`config.mk`:
```
export PLATFORM = ihp-sg13g2
export DESIGN_NAME = uart_tx_frame_flat
export DESIGN_NICKNAME = d
export VERILOG_FILES = /design/src/rtl/uart_pkg.sv /design/src/rtl/uart_tx_frame_if.sv /design/src/rtl/uart_baud_tick.sv /design/src/rtl/uart_tx_frame.sv /design/src/flat_wrapper.sv
export SDC_FILE = /design/constraint.sdc
export NUM_CORES = 1
export LEC_CHECK = 0
export ABC_CLOCK_PERIOD_IN_PS = 2300
export BUFFER_PORTS_ARGS = -buffer_cell sg13g2_buf_2
export CAP_MARGIN = 20
export CORE_MARGIN = 20
export CORE_UTILIZATION = 25
export DETAILED_ROUTE_END_ITERATION = 10
export GPL_ROUTABILITY_DRIVEN = 0
export PLACE_DENSITY = 0.47
export SLEW_MARGIN = 20
export SYNTH_ARGS = -nofsm -noshare
export SYNTH_HDL_FRONTEND = slang
export SYNTH_SLANG_ARGS = --single-unit
```
`constraint.sdc`:
```
create_clock -name clk -period 2.3 [get_ports clk]
set_clock_uncertainty 0.1 [all_clocks]
set_input_delay 0.345 -clock clk [delete_from_list [all_inputs] [get_ports clk]]
set_output_delay 0.345 -clock clk [all_outputs]
set_load 0.05 [all_outputs]
```
`src/rtl/uart_pkg.sv`:
```
// Shared constants for the UART transmitter: parity modes, FSM state encoding
// and the parity helper used when a word is latched.
package uart_pkg;

  localparam logic [1:0] PARITY_NONE = 2'd0;
  localparam logic [1:0] PARITY_ODD  = 2'd1;
  localparam logic [1:0] PARITY_EVEN = 2'd2;

  localparam logic [2:0] ST_IDLE   = 3'd0;
  localparam logic [2:0] ST_START  = 3'd1;
  localparam logic [2:0] ST_DATA   = 3'd2;
  localparam logic [2:0] ST_PARITY = 3'd3;
  localparam logic [2:0] ST_STOP   = 3'd4;

  typedef enum logic [2:0] {
    S_IDLE   = ST_IDLE,
    S_START  = ST_START,
    S_DATA   = ST_DATA,
    S_PARITY = ST_PARITY,
    S_STOP   = ST_STOP
  } tx_state_e;

  // Data is zero-extended to 9 bits, so padding never changes the XOR.
  function automatic logic parity_bit(input logic [8:0] data, input logic [1:0] mode);
    logic even_s;
    even_s = ^data;
    case (mode)
      PARITY_ODD:  parity_bit = ~even_s;
      PARITY_EVEN: parity_bit = even_s;
      default:     parity_bit = 1'b0;
    endcase
  endfunction

endpackage

```
`src/rtl/uart_tx_frame_if.sv`:
```
// Word handshake between a byte source and the UART transmitter.
interface uart_tx_frame_if #(
  parameter int DATA_BITS = 8
) ();

  logic [DATA_BITS-1:0] tx_data;
  logic                 tx_valid;
  logic                 tx_ready;

  modport master (output tx_data, output tx_valid, input tx_ready);
  modport slave  (input tx_data, input tx_valid, output tx_ready);

endinterface

```
`src/rtl/uart_baud_tick.sv`:
```
// Bit-period counter: emits a one-cycle clock-enable when the count reaches
// the divisor, then restarts from zero.
module uart_baud_tick #(
  parameter int DIV_W = 24
) (
  input  logic             clk,
  input  logic             rst_n,
  input  logic             clr,
  input  logic [DIV_W-1:0] divisor,
  output logic             tick
);

  logic [DIV_W-1:0] cnt_r;

  assign tick = (cnt_r == divisor);

  // Period counter, cleared on demand and reloaded after each tick.
  always_ff @(posedge clk or negedge rst_n) begin
    if (!rst_n) begin
      cnt_r <= '0;
    end else if (clr || tick) begin
      cnt_r <= '0;
    end else begin
      cnt_r <= cnt_r + DIV_W'(1);
    end
  end

endmodule

```
`src/rtl/uart_tx_frame.sv`:
```
// UART transmitter: frames handshaked words with start, data, optional parity
// and stop bits onto a registered serial line timed by a clock-enable tick.
module uart_tx_frame
  import uart_pkg::*;
#(
  parameter int DATA_BITS = 8,
  parameter int PARITY    = 0,
  parameter int STOP_BITS = 1,
  parameter int MSB_FIRST = 0,
  parameter int DIV_W     = 24
) (
  input  logic             clk,
  input  logic             rst_n,
  input  logic [DIV_W-1:0] divisor,
  uart_tx_frame_if.slave   bus,
  output logic             tx,
  output logic             busy
);

  localparam logic [1:0] PAR_MODE   = 2'(PARITY);
  localparam logic       HAS_PARITY = (PAR_MODE != PARITY_NONE);
  localparam logic       MSB        = (MSB_FIRST != 0);
  localparam logic [3:0] LAST_DATA  = 4'(DATA_BITS - 1);
  localparam logic [3:0] LAST_STOP  = 4'(STOP_BITS - 1);

  tx_state_e            state_r;
  tx_state_e            state_nxt_s;
  logic [3:0]           idx_r;
  logic [3:0]           idx_nxt_s;
  logic [DATA_BITS-1:0] data_r;
  logic [DIV_W-1:0]     div_r;
  logic                 parity_r;
  logic                 tx_r;
  logic                 tx_nxt_s;
  logic                 tick_s;
  logic                 ready_s;
  logic                 accept_s;
  logic                 cnt_clr_s;
  logic                 last_stop_s;
  logic [15:0]          data_ext_s;
  logic [3:0]           bit_sel_s;

  // Ready depends only on registered state so there is no path from tx_valid.
  assign last_stop_s = (idx_r == LAST_STOP);
  assign ready_s     = (state_r == S_IDLE) ||
                       ((state_r == S_STOP) && last_stop_s && tick_s);
  assign accept_s    = bus.tx_valid && ready_s;
  assign cnt_clr_s   = (state_r == S_IDLE) || accept_s;

  assign bus.tx_ready = ready_s;
  assign busy         = (state_r != S_IDLE);
  assign tx           = tx_r;

  uart_baud_tick #(
    .DIV_W (DIV_W)
  ) u_tick (
    .clk     (clk),
    .rst_n   (rst_n),
    .clr     (cnt_clr_s),
    .divisor (div_r),
    .tick    (tick_s)
  );

  // Next-state and bit-index logic, advancing only at the end of a bit period.
  always_comb begin
    state_nxt_s = state_r;
    idx_nxt_s   = idx_r;
    case (state_r)
      S_IDLE: begin
        if (accept_s) begin
          state_nxt_s = S_START;
          idx_nxt_s   = 4'd0;
        end else begin
          state_nxt_s = S_IDLE;
        end
      end
      S_START: begin
        if (tick_s) begin
          state_nxt_s = S_DATA;
          idx_nxt_s   = 4'd0;
        end else begin
          state_nxt_s = S_START;
        end
      end
      S_DATA: begin
        if (tick_s && (idx_r == LAST_DATA)) begin
          idx_nxt_s = 4'd0;
          if (HAS_PARITY) begin
            state_nxt_s = S_PARITY;
          end else begin
            state_nxt_s = S_STOP;
          end
        end else if (tick_s) begin
          idx_nxt_s = idx_r + 4'd1;
        end else begin
          state_nxt_s = S_DATA;
        end
      end
      S_PARITY: begin
        if (tick_s) begin
          state_nxt_s = S_STOP;
          idx_nxt_s   = 4'd0;
        end else begin
          state_nxt_s = S_PARITY;
        end
      end
      S_STOP: begin
        if (tick_s && last_stop_s && accept_s) begin
          state_nxt_s = S_START;
          idx_nxt_s   = 4'd0;
        end else if (tick_s && last_stop_s) begin
          state_nxt_s = S_IDLE;
          idx_nxt_s   = 4'd0;
        end else if (tick_s) begin
          idx_nxt_s = idx_r + 4'd1;
        end else begin
          state_nxt_s = S_STOP;
        end
      end
      default: begin
        state_nxt_s = S_IDLE;
        idx_nxt_s   = 4'd0;
      end
    endcase
  end

  // Line level for the upcoming cycle, so tx itself can be a plain flop.
  always_comb begin
    data_ext_s = 16'(data_r);
    if (MSB) begin
      bit_sel_s = LAST_DATA - idx_nxt_s;
    end else begin
      bit_sel_s = idx_nxt_s;
    end
    case (state_nxt_s)
      S_IDLE:   tx_nxt_s = 1'b1;
      S_START:  tx_nxt_s = 1'b0;
      S_DATA:   tx_nxt_s = data_ext_s[bit_sel_s];
      S_PARITY: tx_nxt_s = parity_r;
      S_STOP:   tx_nxt_s = 1'b1;
      default:  tx_nxt_s = 1'b1;
    endcase
  end

  // FSM state, bit index and serial line register.
  always_ff @(posedge clk or negedge rst_n) begin
    if (!rst_n) begin
      state_r <= S_IDLE;
      idx_r   <= 4'd0;
      tx_r    <= 1'b1;
    end else begin
      state_r <= state_nxt_s;
      idx_r   <= idx_nxt_s;
      tx_r    <= tx_nxt_s;
    end
  end

  // Word, divisor and parity are captured at the transfer edge and held.
  always_ff @(posedge clk or negedge rst_n) begin
    if (!rst_n) begin
      data_r   <= '0;
      div_r    <= '0;
      parity_r <= 1'b0;
    end else if (accept_s) begin
      data_r   <= bus.tx_data;
      div_r    <= divisor;
      parity_r <= parity_bit(9'(bus.tx_data), PAR_MODE);
    end else begin
      data_r   <= data_r;
      div_r    <= div_r;
      parity_r <= parity_r;
    end
  end

endmodule

```
`src/flat_wrapper.sv`:
```
// flat-port wrapper written by rule: the top's interface ports become plain ports
module uart_tx_frame_flat import uart_pkg::*;
#(
  parameter int DATA_BITS = 8,
  parameter int PARITY    = 0,
  parameter int STOP_BITS = 1,
  parameter int MSB_FIRST = 0,
  parameter int DIV_W     = 24
)
  (clk, rst_n, divisor, tx, busy, bus_tx_data, bus_tx_valid, bus_tx_ready);
  uart_tx_frame_if #(.DATA_BITS(DATA_BITS)) bus_i ();
  input  logic clk;
  input  logic rst_n;
  input  logic [DIV_W-1:0] divisor;
  output logic tx;
  output logic busy;
  input wire logic [$bits(bus_i.tx_data)-1:0] bus_tx_data;
  input wire logic [$bits(bus_i.tx_valid)-1:0] bus_tx_valid;
  output wire logic [$bits(bus_i.tx_ready)-1:0] bus_tx_ready;
  assign bus_i.tx_data = bus_tx_data;
  assign bus_i.tx_valid = bus_tx_valid;
  assign bus_tx_ready = bus_i.tx_ready;
  uart_tx_frame #(.DATA_BITS(DATA_BITS), .PARITY(PARITY), .STOP_BITS(STOP_BITS), .MSB_FIRST(MSB_FIRST), .DIV_W(DIV_W)) u_core (.clk(clk), .rst_n(rst_n), .divisor(divisor), .bus(bus_i), .tx(tx), .busy(busy));
endmodule
```
; ---- Word level (Yosys, flattened, before mapping)
; Cells that the tools add are included.
[totals]
rom_bits = 0
input_bits = 35
wordCells = 52
output_inout_bits = 3
mem_count = 0
mem_bits_rw = 0
regBits = 64
latch_bits = 0
[op_classes]
n_mux = 20
bitwise_logic = 0
eq_ne = 9
n_mul = 0
shifts = 0
addsub = 2
reduce_logical = 14
order_cmp = 1
n_div = 0
[op_table]
columns = cell, n
row1 = $add A24 B1 Y24 const B, 1
row2 = $eq A24 B24 Y1, 1
row3 = $mux W24, 1
row4 = $mux W4, 6
row5 = $mux W3, 6
row6 = $pmux W4 S4, 1
row7 = $pmux W3 S5, 1
row8 = $eq A3 B2 Y1 const B, 4
row9 = $eq A3 B1 Y1 const B, 2
row10 = $logic_and A1 B1 Y1, 6
row11 = $lt A4 B5 Y1 const B, 1
row12 = $add A4 B1 Y4 const B, 1
row13 = $bmux W1 S4, 1
row14 = $eq A4 B3 Y1 const B, 1
row15 = $logic_not A4 Y1, 1
row16 = $reduce_or A2 Y1, 2
row17 = $eq A3 B3 Y1 const B, 1
row18 = $logic_not A3 Y1, 1
row19 = $logic_or A1 B1 Y1, 3
row20 = $reduce_bool A3 Y1, 1
row21 = $mux W1, 2
row22 = $mux W2, 1
row23 = $pmux W1 S2, 1

; ---- Depth between registers and ports, before layout
; Gate-level depths: netlist of the first run.
[logic_depth]
word_depth = 11
depth_mapped = 10
depth_no_buf = 9

; ---- Hierarchy
; A second synthesis of the first run with hierarchy kept.
[hier_totals]
hier_cells = 280
hier_area_um2 = 5755.2
[by_module_without_submodules]
columns = mod, n_inst, cells_each, seq_area_each_um2, area_per_inst_um2
row1 = uart_tx_frame, 1, 137, 1959.6, 3262.2
row2 = uart_baud_tick, 1, 143, 1175.7, 2493.0

; ---- Least setup slack after synthesis of the first run
; Ideal clock, no wire load.
[synth_timing]
path_kind = reg2reg
startpoint = reg u_core.u_tick.cnt_r[8]
endpoint = reg u_core.tx_r, in the netlist u_core.tx
path_slack_ns = 0.465
required_time_ns = 2.062
period_less_slack_ns = 1.835
n_path_buf = 2
setup_time_ns = 0.138
stages_incl_launch_ff = 11
arrival_ns = 1.597
cell_sequence = dfrbpq_1 -> xor2_1 -> nor4_2 -> nand4_1 -> nor2_2 -> nand2_2 -> a21oi_2 -> nand2_2 -> buf_8 -> buf_16 -> a221oi_1
[synth_between]
elab_chain_cells = 10
elab_cells_between_ends = 30
classes_between = eq/ne (4) / mux (19) / reduce/logical (7)
[synth_lines]
columns = item, line
row1 = start: declaration, uart_baud_tick.sv:13  ; logic [DIV_W-1:0] cnt_r;
row2 = start signal: assignment, uart_baud_tick.sv:24  ; cnt_r <= cnt_r + DIV_W'(1);
row3 = $eq A24 B24 Y1 *, uart_baud_tick.sv:15  ; assign tick = (cnt_r == divisor);
row4 = $logic_and A1 B1 Y1 *, uart_tx_frame.sv:46  ; ((state_r == S_STOP) && last_stop_s && tick_s);
row5 = $logic_or A1 B1 Y1 *, uart_tx_frame.sv:45  ; assign ready_s = (state_r == S_IDLE) ||
row6 = named net bus_tx_ready, flat_wrapper.sv:19  ; output wire logic [$bits(bus_i.tx_ready)-1:0] bus_tx_ready;
row7 = $logic_and A1 B1 Y1 *, uart_tx_frame.sv:47  ; assign accept_s = bus.tx_valid && ready_s;
row8 = $logic_and A1 B1 Y1, uart_tx_frame.sv:108  ; if (tick_s && last_stop_s && accept_s) begin
row9 = $mux W4 / $mux W3 (equally long branches), uart_tx_frame.sv:108
row10 = $pmux W4 S4 / $pmux W3 S5 (equally long branches), uart_tx_frame.sv:68  ; case (state_r)
row11 = "$bmux W1 S4, or another cell as far along", uart_tx_frame.sv:138  ; S_DATA: tx_nxt_s = data_ext_s[bit_sel_s];
row12 = $mux W1 (not written as such) / $reduce_or A2 Y1 (equally long branches), --
row13 = $pmux W1 S2 *, uart_tx_frame.sv:135  ; case (state_nxt_s)
row14 = end signal: assignment, uart_tx_frame.sv:154  ; tx_r <= tx_nxt_s;
row15 = end: declaration, uart_tx_frame.sv:33  ; logic tx_r;
; Mark *: on every way through the listed nets, which the timed path passes. The rest lies on a longest branch. The select of a mux whose other input is x is not followed.
; A chain may end at the register's enable or synchronous reset.

; ---- Worst setup path after layout of the first run
[layout_timing]
startpoint = reg u_core.u_tick.cnt_r[21]
endpoint = out bus_tx_ready
[layout_between]
elab_chain_cells = 3
[layout_lines]
columns = item, line
row1 = $eq A24 B24 Y1, uart_baud_tick.sv:15
row2 = $logic_and A1 B1 Y1, uart_tx_frame.sv:46
row3 = $logic_or A1 B1 Y1, uart_tx_frame.sv:45
row4 = end: declaration, flat_wrapper.sv:19
; Every way passes these cells.

==> results of run 1 <==
metal layers:
| metal | routed length [µm] | vias up | global-route usage | share of wire |
|---|---|---|---|---|
| Metal1 | - | 1179 | - | - |
| Metal2 | 5320 | 944 | 0.0896 | 0.53 |
| Metal3 | 4630 | 19 | 0.0664 | 0.46 |
| Metal4 | 58 | 0 | 0 | 0.0058 |
| Metal5 | 0 | - | 0 | 0 |
registers in the layout, indices dropped and copies added (netlist names):
register / count
u_core.state_r: 3
u_core.idx_r: 4
u_core.tx: 1
u_core.div_r: 24
u_core.u_tick.cnt_r: 24
u_core.data_r: 8
logic make-up (layout without fill, tap and decap cells):
logic type      Yosys count  count (layout)
simple gates            103             103
flops                    64              64
xor+xnor                 48              48
mux                      34              34
compound gates           20              20
buf+inv                  12              82
where the power goes:
group | switching, mW | internal (mW)
Clock | 0.392 | 1.04
Combinational | 0.151 | 0.232
Sequential | 0.118 | 1.83
cells in the final DEF (no fill, tap or decap), types with 2 or more instances in the layout:
| cell type | Yosys | final |
|---|---|---|
| nand2_2 | 2 | 2 |
| a22oi_1 | 3 | 3 |
| nand4_1 | 5 | 5 |
| or2_1 | 2 | 2 |
| xor2_1 | 27 | 27 |
| buf_2 | 0 | 38 |
| a21oi_1 | 5 | 5 |
| o21ai_1 | 9 | 9 |
| buf_16 | 3 | 16 |
| and4_1 | 9 | 9 |
| nand2b_1 | 5 | 5 |
| nor4_1 | 2 | 2 |
| dfrbpq_1 | 64 | 64 |
| nor2_1 | 31 | 31 |
| and2_1 | 7 | 7 |
| nor2b_1 | 4 | 4 |
| mux2_1 | 33 | 33 |
| nand3_1 | 10 | 10 |
| inv_1 | 4 | 4 |
| buf_8 | 1 | 2 |
| xnor2_1 | 21 | 21 |
| buf_1 | 3 | 21 |
| nor4_2 | 5 | 5 |
| nand3b_1 | 2 | 2 |
| nand2_1 | 10 | 10 |
| nor3_1 | 4 | 4 |
timing repair:
| item | CTS | global route |
|---|---|---|
| setup buffers | 0 | 2 |
| gates resized for setup | 0 | 0 |
| setup endpoints to repair | 0 | 1 |
| hold buffers | 0 | 0 |
path summary, 6_finish.rpt:
check,slack (ns),depth (start not counted),endpoint,startpoint
min reg2reg,0.21,1,u_core.data_r[1],u_core.data_r[1]
max,0.24,7,bus_tx_ready,u_core.u_tick.cnt_r[21]
min,0.14,1,u_core.div_r[12],rst_n
max in group asynchronous,1.41,3,u_core.u_tick.cnt_r[18],rst_n
max reg2reg,0.37,9,u_core.div_r[0],u_core.u_tick.cnt_r[21]
min in group clk,0.14,2,u_core.data_r[5],bus_tx_data[5]
area by class of cell:
class                   instances  area, µm²  area share
flip-flops and latches         64       3140       0.449
inverters                       4       21.8     0.00312
repair buffers                 61        535      0.0766
multi-input cells             205       2550       0.364
clock buffers                  17        749       0.107
==> summary.md, run 1 <==
| Metric | Value |
|---|---|
| Fin area | `6990 µm²` |
| Simple-gate share of the synthesized area | `0.172` |
| Setup ws final | `0.238 ns` |
| Max-Cap Viols | `0` |
| Critical-path top delay cell | `nand4_1` |
| Maximum vdd drop | `0.00353 V` |
| Worst-path cell chain | `xnor2_1, nand4_1, or2_2, nor2_2, nand2_2, a21oi_2, buf_2` |
| Buf/Inv on CP | `1` |
| Hold Crit Class | `input port to asynchronous set/reset pin` |
| DPL Wire Length | `just under 8 mm` |
| Antenna Cells | `0` |
| Slew Viols, Final | `0` |
| DR WL/cell | `28.5 µm` |
| Mean Syn Cell Area | `21.0 µm²` |
| Floorplan Core Area | `approximately 23000 µm²` |
| Placed insts | `332` |
| Clock Sinks | `64` |
| Total congestion overflow | `0` |
| RSZ-0062 raised after global routing | `false` |
| Final setup vio count | `0` |
| Worst-case clock buffer depth | `2` |
| Minimum clock period | `2.06 ns` |
| Vias | `~2.1k` |
| Fill cell count | `1478` |
| Fmax | `485 MHz` |
| TritonCTS clock tree | `done` |
| Final cycle utilization of the critical path | `0.896` |
| Layout cell share with drive strength beyond 1 | `0.194` |
| Root Driver | `buf_8` |
| WHS | `0.142 ns` |
| Area delta synth->final | `18.5%` |
| Die H | `between 150 and 200 µm` |
| DRC viols | `0` |
| Post-synth cell types | `35` |
| Initial antenna violation count | `0` |
| Number of global-route vias before repair | `2364` |
| Initial core utilization | `0.261` |
| Tap Cells | `0` |
| DRT antenna net count | `0` |
| Total power | `3.76 mW` |
| Number of core rows | `39` |
| Max-fanout violation count | `1` |
| Pleak | `approximately 1000 nW` |
| CP Data Arrival Time | `roughly 1.6 ns` |
| Slew HR | `0.851` |
| PortBufs | `37` |
| CP delay by family, top | `simple AND/OR/NAND/NOR gates` |
| Post-Syn Nets | `316` |
| Fin. Hold Viols | `0` |
| Xor/xnor share of the synthesized area | `0.118` |
| CP peak stage delay | `0.26 ns` |
| Worst-Skew Late Latency | `~0.29 ns` |
| Yosys reg bits | `64` |
| DP Area | `6220 µm²` |
| DRT Wirelength | `roughly 10 mm` |
| Post-Synthesis Cell Area | `5900 µm²` |
| Worst-path fanout max | `6` |
| Compound-Gate Fraction of Synth Area | `0.0341` |
| Final core occ | `0.310` |
| Die X | `194 µm` |
| Measured slew at the worst slew-check pin | `0.374 ns` |
| Total global-route track usage | `0.0384` |
| Top_reg_cell synth | `dfrbpq_1` |
| Multiplexer area fraction after synthesis | `0.108` |
| Share of the synthesized area in the top cell type | `0.531` |
| Failing checks | `fanout limit` |
| Crit path launch type | `register` |
| Seq/Total Area, Yosys | `0.531` |
| Post-synth top area cell | `dfrbpq_1` |
| Fin nets | `388` |
| Synth cell count leaders | `dfrbpq_1 (64), mux2_1 (33), nor2_1 (31)` |
| Cells after synthesis | `281` |
| Largest family of logic cells by synthesized area | `simple AND/OR/NAND/NOR gates` |
| CTS buffer count | `17` |
| Iteration-0 DRC Markers | `~80` |
| Final setup TNS | `0 ns` |
| I/O pins | `38` |
| Status | `complete, but fails checks` |
| Worst EP required | `roughly 1.9 ns` |
| First-pass GRT wire length | `15.7 mm` |
| Final cell count without fillers | `351` |
| Pwr dens | `538 nW/µm²` |
| CP Class | `register to primary output` |
| Via density | `roughly 6.1` |
| H-tree depth | `4` |
| TritonRoute pass-1 iters | `4` |
| CP Capture Type | `primary output` |
| Post-Place Setup Slack | `0.225 ns` |
| Worst-path clk slew | `0.03 ns` |
| Count leader, synth | `dfrbpq_1` |
| Syn. warnings | `1` |
| Synth top area cells | `dfrbpq_1 (53%), mux2_1 (10%), xor2_1 (6.6%)` |
| Pin count of the biggest net entering global routing | `17` |
| Die area | `37500 µm²` |
Power figures use the tool's default switching activity.
==> run 2, diff against run 1 <==
--- a/config.mk
+++ b/config.mk
@@ -7,12 +7,14 @@
 export LEC_CHECK = 0
 export ABC_CLOCK_PERIOD_IN_PS = 2300
 export BUFFER_PORTS_ARGS = -buffer_cell sg13g2_buf_2
-export CAP_MARGIN = 20
+export CELL_PAD_IN_SITES_DETAIL_PLACEMENT = 1
+export CELL_PAD_IN_SITES_GLOBAL_PLACEMENT = 2
 export CORE_MARGIN = 20
 export CORE_UTILIZATION = 25
+export CTS_BUF_LIST = sg13g2_buf_8
 export DETAILED_ROUTE_END_ITERATION = 10
 export GPL_ROUTABILITY_DRIVEN = 0
-export PLACE_DENSITY = 0.47
+export PLACE_DENSITY = 0.59
 export SLEW_MARGIN = 20
 export SYNTH_ARGS = -nofsm -noshare
 export SYNTH_HDL_FRONTEND = slang
==> run 2 against run 1 <==
Against the previous run:
- the flow still finishes with violations (fanout limit)
- final cell count is 0.28% higher
- clock power shrank 40%
- via count rose by 2.3%
- critical path type unchanged
- largest cell class unchanged
- largest power group unchanged
==> summary.md, run 2 (synthesis results as in run 1) <==
| Metric | Value |
|---|---|
| Die X | `194 µm` |
| Postcts setup bufs | `0` |
| Number of core rows | `39` |
| Worst-Skew Late Latency | `0.22 ns` |
| Number of global-route vias before repair | `around 2.5k` |
| First-pass GRT wire length | `17.2 mm` |
| Status | `complete, but fails checks` |
| Largest regs | `u_core.div_r x24, u_core.u_tick.cnt_r x24, u_core.data_r x8` |
| CP Class | `register to primary output` |
| Minimum clock period | `1.97 ns` |
| Max-Cap Viols | `0` |
| Slew HR | `0.884` |
| DRT antenna net count | `0` |
| I/O pins | `38` |
| Layout cell share with drive strength beyond 1 | `0.185` |
| Final cell count without fillers | `352` |
| CP peak stage delay | `0.25 ns` |
| DRC viols | `0` |
| Post-CTS Hold Fix Bufs | `0` |
| CP Data Arrival Time | `approximately 1.5 ns` |
| Crit path launch type | `register` |
| Antenna Cells | `0` |
| Total congestion overflow | `0` |
| Fmax | `around 510 MHz` |
| Final setup TNS | `0 ns` |
| Max-fanout violation count | `1` |
| Maximum vdd drop | `0.00415 V` |
| Hold Crit Class | `input port to register` |
| Post-CTS Resized | `0` |
| Most frequent cells in the layout | `dfrbpq_1 (64), buf_2 (37), mux2_1 (33), nor2_1 (31), xor2_1 (27)` |
| Area delta synth->final | `12.2%` |
| Metal3 GRT Util | `0.0703` |
| Slew Viols, Final | `0` |
| DRT Wirelength | `between 10 and 15 mm` |
| Clock Sinks | `64` |
| Worst EP required | `1.86 ns` |
| Die H | `194 µm` |
| Critical-path top delay cell | `dfrbpq_1` |
| Metal4 Usage GRT | `0` |
| H-tree depth | `4` |
| CP Capture Type | `primary output` |
| TritonCTS clock tree | `done` |
| Vias | `2191` |
| R2R depth | `9` |
| Hold Crit Depth | `2` |
| Root Driver | `buf_8` |
| DPL Wire Length | `8.46 mm` |
| Initial core utilization | `0.261` |
| Placed insts | `335` |
| Final cycle utilization of the critical path | `0.857` |
| Die area | `37500 µm²` |
| Worst-case clock buffer depth | `2` |
| Fill cell count | `1580` |
| CTS buffer count | `17` |
| GR Util Metal2 | `0.100` |
| Fin nets | `389` |
| Pin count of the biggest net entering global routing | `17` |
| Commonest non-fill, non-tap cell in the layout | `dfrbpq_1` |
| Final setup vio count | `0` |
| Via density | `between 6 and 7` |
| Final core occ | `0.293` |
| PortBufs | `37` |
| Failing checks | `fanout limit` |
| Worst-path clk slew | `0.03 ns` |
| TritonRoute pass-1 iters | `4` |
| Pleak | `1010 nW` |
| Worst-path cell chain | `xnor2_1, nand4_1, or2_2, nor2_2, nand2_2, a21oi_2, buf_2` |
| Total global-route track usage | `0.0419` |
| Worst-path fanout max | `6` |
| Floorplan Core Area | `22600 µm²` |
| GR peak layer | `Metal2` |
| Measured slew at the worst slew-check pin | `0.292 ns` |
| Iteration-0 DRC Markers | `89` |
| Initial antenna violation count | `0` |
| DR WL/cell | `30.9 µm` |
| RSZ-0062 raised after global routing | `false` |
| Total power | `~3.2 mW` |
| Tap Cells | `0` |
| Fin. Hold Viols | `0` |
| Pwr dens | `482 nW/µm²` |
-- run 2: cell count changes in the layout (fill, tap and decap cells not counted) --
cell    before  now
buf_2       38   37
buf_16      16    0
buf_4        1    0
buf_1       21   25
buf_8        2   17
-- run 2: metal layers --
layer   wire, µm  up-vias  share of wire
Metal2      5720     1005           0.53
Metal3      5120       12           0.47
Metal1         -     1174              -
Metal4        49        0         0.0045
Metal5         0        -              0
-- run 2: worst max-delay path, delay by kind of cell (launching register included) --
| kind | cells | cell delay, ns |
|---|---|---|
| buffers and inverters | 1 | 0.16 |
| AND/OR/NAND/NOR | 4 | 0.67 |
| XOR/XNOR | 1 | 0.12 |
| AO/OA/AOI/OAI | 1 | 0.09 |
| flip-flops | 1 | 0.25 |
-- run 2: layout make-up --
type | instances | area (µm²) | area share
clock buffer | 17 | 401 | 0.0605
inverter | 4 | 21.8 | 0.00329
multi-input combinational | 205 | 2550 | 0.385
sequential | 64 | 3140 | 0.473
timing repair buffer | 62 | 517 | 0.0781
-- run 2: path summary, 6_finish.rpt --
kind / start / end / slack (ns)
worst min-delay path: divisor[5] / u_core.div_r[5] / 0.21
worst max-delay path: u_core.u_tick.cnt_r[10] / bus_tx_ready / 0.33
max in group asynchronous: rst_n / u_core.state_r[0] / 1.30
worst max register to register: u_core.u_tick.cnt_r[10] / u_core.div_r[21] / 0.34
min in group asynchronous: rst_n / u_core.div_r[6] / 0.22
worst min register to register: u_core.data_r[4] / u_core.data_r[4] / 0.22
-- run 2: report_power, final --
part | internal [mW] | total [mW] | switching [mW]
clock | 0.536 | 0.853 | 0.316
sequential | 1.83 | 1.95 | 0.122
combinational | 0.230 | 0.387 | 0.157
total | 2.59 | 3.19 | 0.595
-- run 2: metrics by stage --
stage          setup WS [ns]  cell area (µm²)  hold WS (ns)
2_1_floorplan          0.465             5900         0.198
5_1_grt                0.156             6620         0.189
6_report               0.330             6620         0.213
3_3_place_gp           0.325             6220         0.212
4_1_cts                0.285             6620         0.196
3_5_place_dp           0.301             6220         0.212
==> run 3, diff against run 2 <==
--- a/config.mk
+++ b/config.mk
@@ -14,7 +14,7 @@
 export CTS_BUF_LIST = sg13g2_buf_8
 export DETAILED_ROUTE_END_ITERATION = 10
 export GPL_ROUTABILITY_DRIVEN = 0
-export PLACE_DENSITY = 0.59
+export PLACE_DENSITY = 0.52
 export SLEW_MARGIN = 20
 export SYNTH_ARGS = -nofsm -noshare
 export SYNTH_HDL_FRONTEND = slang
==> run 3 against run 2 <==
Against the previous run:
- the flow still finishes with violations (fanout limit)
- count of clock-buffer cells in the layout did not move
- die area did not move
- largest power group unchanged
- sequential power barely moved
- hold slack got worse by 0.00098 ns
==> summary.md, run 3 (synthesis results as in run 1) <==
| Metric | Value |
|---|---|
| Tap Cells | `0` |
| Postcts setup bufs | `0` |
| I/O pins | `38` |
| Fill cell count | `1574` |
| DRC viols | `0` |
| DP Area | `6220 µm²` |
| Total global-route track usage | `0.0413` |
| Failing checks | `fanout limit` |
| TritonCTS clock tree | `done` |
| Iteration-0 DRC Markers | `89` |
| Post-CTS Resized | `0` |
| CP Data Arrival Time | `1.53 ns` |
| Hold Crit Class | `input port to register` |
| Area delta synth->final | `12.3%` |
| DPL Wire Length | `8.46 mm` |
| Initial core utilization | `0.261` |
| Worst-path clk slew | `0.03 ns` |
| DR WL/cell | `~30 µm` |
| Final setup TNS | `0 ns` |
| Pleak | `1010 nW` |
| Final cycle utilization of the critical path | `0.859` |
| Most frequent cells in the layout | `dfrbpq_1 (64), buf_2 (38), mux2_1 (33), nor2_1 (31), xor2_1 (27)` |
| TritonRoute pass-1 iters | `3` |
| Worst-case clock buffer depth | `2` |
| Root Driver | `buf_8` |
| Slew HR | `0.827` |
| Measured slew at the worst slew-check pin | `about 0.43 ns` |
| First-pass GRT wire length | `16.7 mm` |
| Critical-path top delay cell | `dfrbpq_1` |
| CP Class | `register to primary output` |
| Number of global-route vias before repair | `between 2k and 2.5k` |
| Max-fanout violation count | `1` |
| Worst-path fanout max | `6` |
| RSZ-0062 raised after global routing | `false` |
| Fin area | `around 6600 µm²` |
| Fin nets | `388` |
| H-tree depth | `4` |
| Pin count of the biggest net entering global routing | `17` |
| DRT antenna net count | `0` |
| Final setup vio count | `0` |
| Largest regs | `u_core.div_r x24, u_core.u_tick.cnt_r x24, u_core.data_r x8` |
| Die area | `roughly 37000 µm²` |
| Final cell count without fillers | `roughly 350` |
| Post-CTS Hold Fix Bufs | `0` |
| Pwr dens | `481 nW/µm²` |
| CP peak stage delay | `0.22 ns` |
| Die X | `194 µm` |
| Final core occ | `0.293` |
| Initial antenna violation count | `0` |
| Fin. Hold Viols | `0` |
| Number of core rows | `39` |
| CTS buffer count | `17` |
| Antenna Cells | `0` |
| CP Capture Type | `primary output` |
| DRT Wirelength | `10.8 mm` |
| Worst-Skew Late Latency | `0.22 ns` |
| Fmax | `~500 MHz` |
| Placed insts | `334` |
| Maximum vdd drop | `roughly 0.0065 V` |
| Clock Sinks | `64` |
| Minimum clock period | `roughly 2.0 ns` |
| Floorplan Core Area | `roughly 23000 µm²` |
| Max-Cap Viols | `0` |
| Slew Viols, Final | `0` |
| PortBufs | `37` |
| Vias | `around 2.1k` |
| Total congestion overflow | `0` |
| Layout cell share with drive strength beyond 1 | `0.191` |
| Commonest non-fill, non-tap cell in the layout | `dfrbpq_1` |
| Worst EP required | `between 1.5 and 2 ns` |
| Crit path launch type | `register` |
| Die H | `194 µm` |
| Worst-path cell chain | `xor2_1, nor4_2, nand4_1, nor2_2, nand2_2, a21oi_2, buf_2` |
| Status | `complete, but fails checks` |
| Via density | `6.05` |
## run 3: cell types whose count changed in the layout (fill, tap and decap cells not counted), sizes merged
cell	before	now
buf	79	78
## run 3: cell type report
cell class	instances	area, µm²	area share
flip-flops and latches	64	3140	0.473
multi-input cells	205	2550	0.385
repair buffers	61	519	0.0783
clock buffers	17	401	0.0605
inverters	4	21.8	0.00329
## run 3: power breakdown
group | internal [mW] | switching, mW
Sequential | 1.83 | 0.120
Clock | 0.536 | 0.313
Combinational | 0.231 | 0.157
Total | 2.59 | 0.590
## run 3: critical path: cells and delay by family, from the launching register on
kind,cells,cell delay (ns)
DFF,1,0.22
buffers and inverters,1,0.16
and+or+nand+nor,4,0.69
AOI/OAI and AO/OA,1,0.10
xor gates and xnor gates,1,0.13
## run 3: worst paths after layout
check | from | to | slack, ns | cells after the start
max | u_core.u_tick.cnt_r[11] | bus_tx_ready | 0.32 | 7
min | divisor[8] | u_core.div_r[8] | 0.21 | 2
max reg2reg | u_core.u_tick.cnt_r[11] | u_core.data_r[4] | 0.35 | 10
min reg2reg | u_core.data_r[5] | u_core.data_r[5] | 0.22 | 1
max in group asynchronous | rst_n | u_core.div_r[22] | 1.27 | 3
min in group asynchronous | rst_n | u_core.div_r[5] | 0.25 | 1
## run 3: per-layer routing
metal / vias up / GRT usage / routed length, µm
Metal3: 2 / 0.0708 / 5040
Metal5: - / 0 / 0
Metal2: 946 / 0.0970 / 5730
Metal1: 1175 / - / -
Metal4: 0 / 0 / 6
## run 3: metrics by stage
stage | hold WS [ns] | total power [mW] | worst slack (ns)
floorplan | 0.198 | 2.23 | 0.465
global placement | 0.215 | 2.37 | 0.317
detailed placement | 0.215 | 2.37 | 0.316
CTS | 0.190 | 3.23 | 0.281
global route | 0.181 | 3.33 | 0.171
finish | 0.212 | 3.19 | 0.325
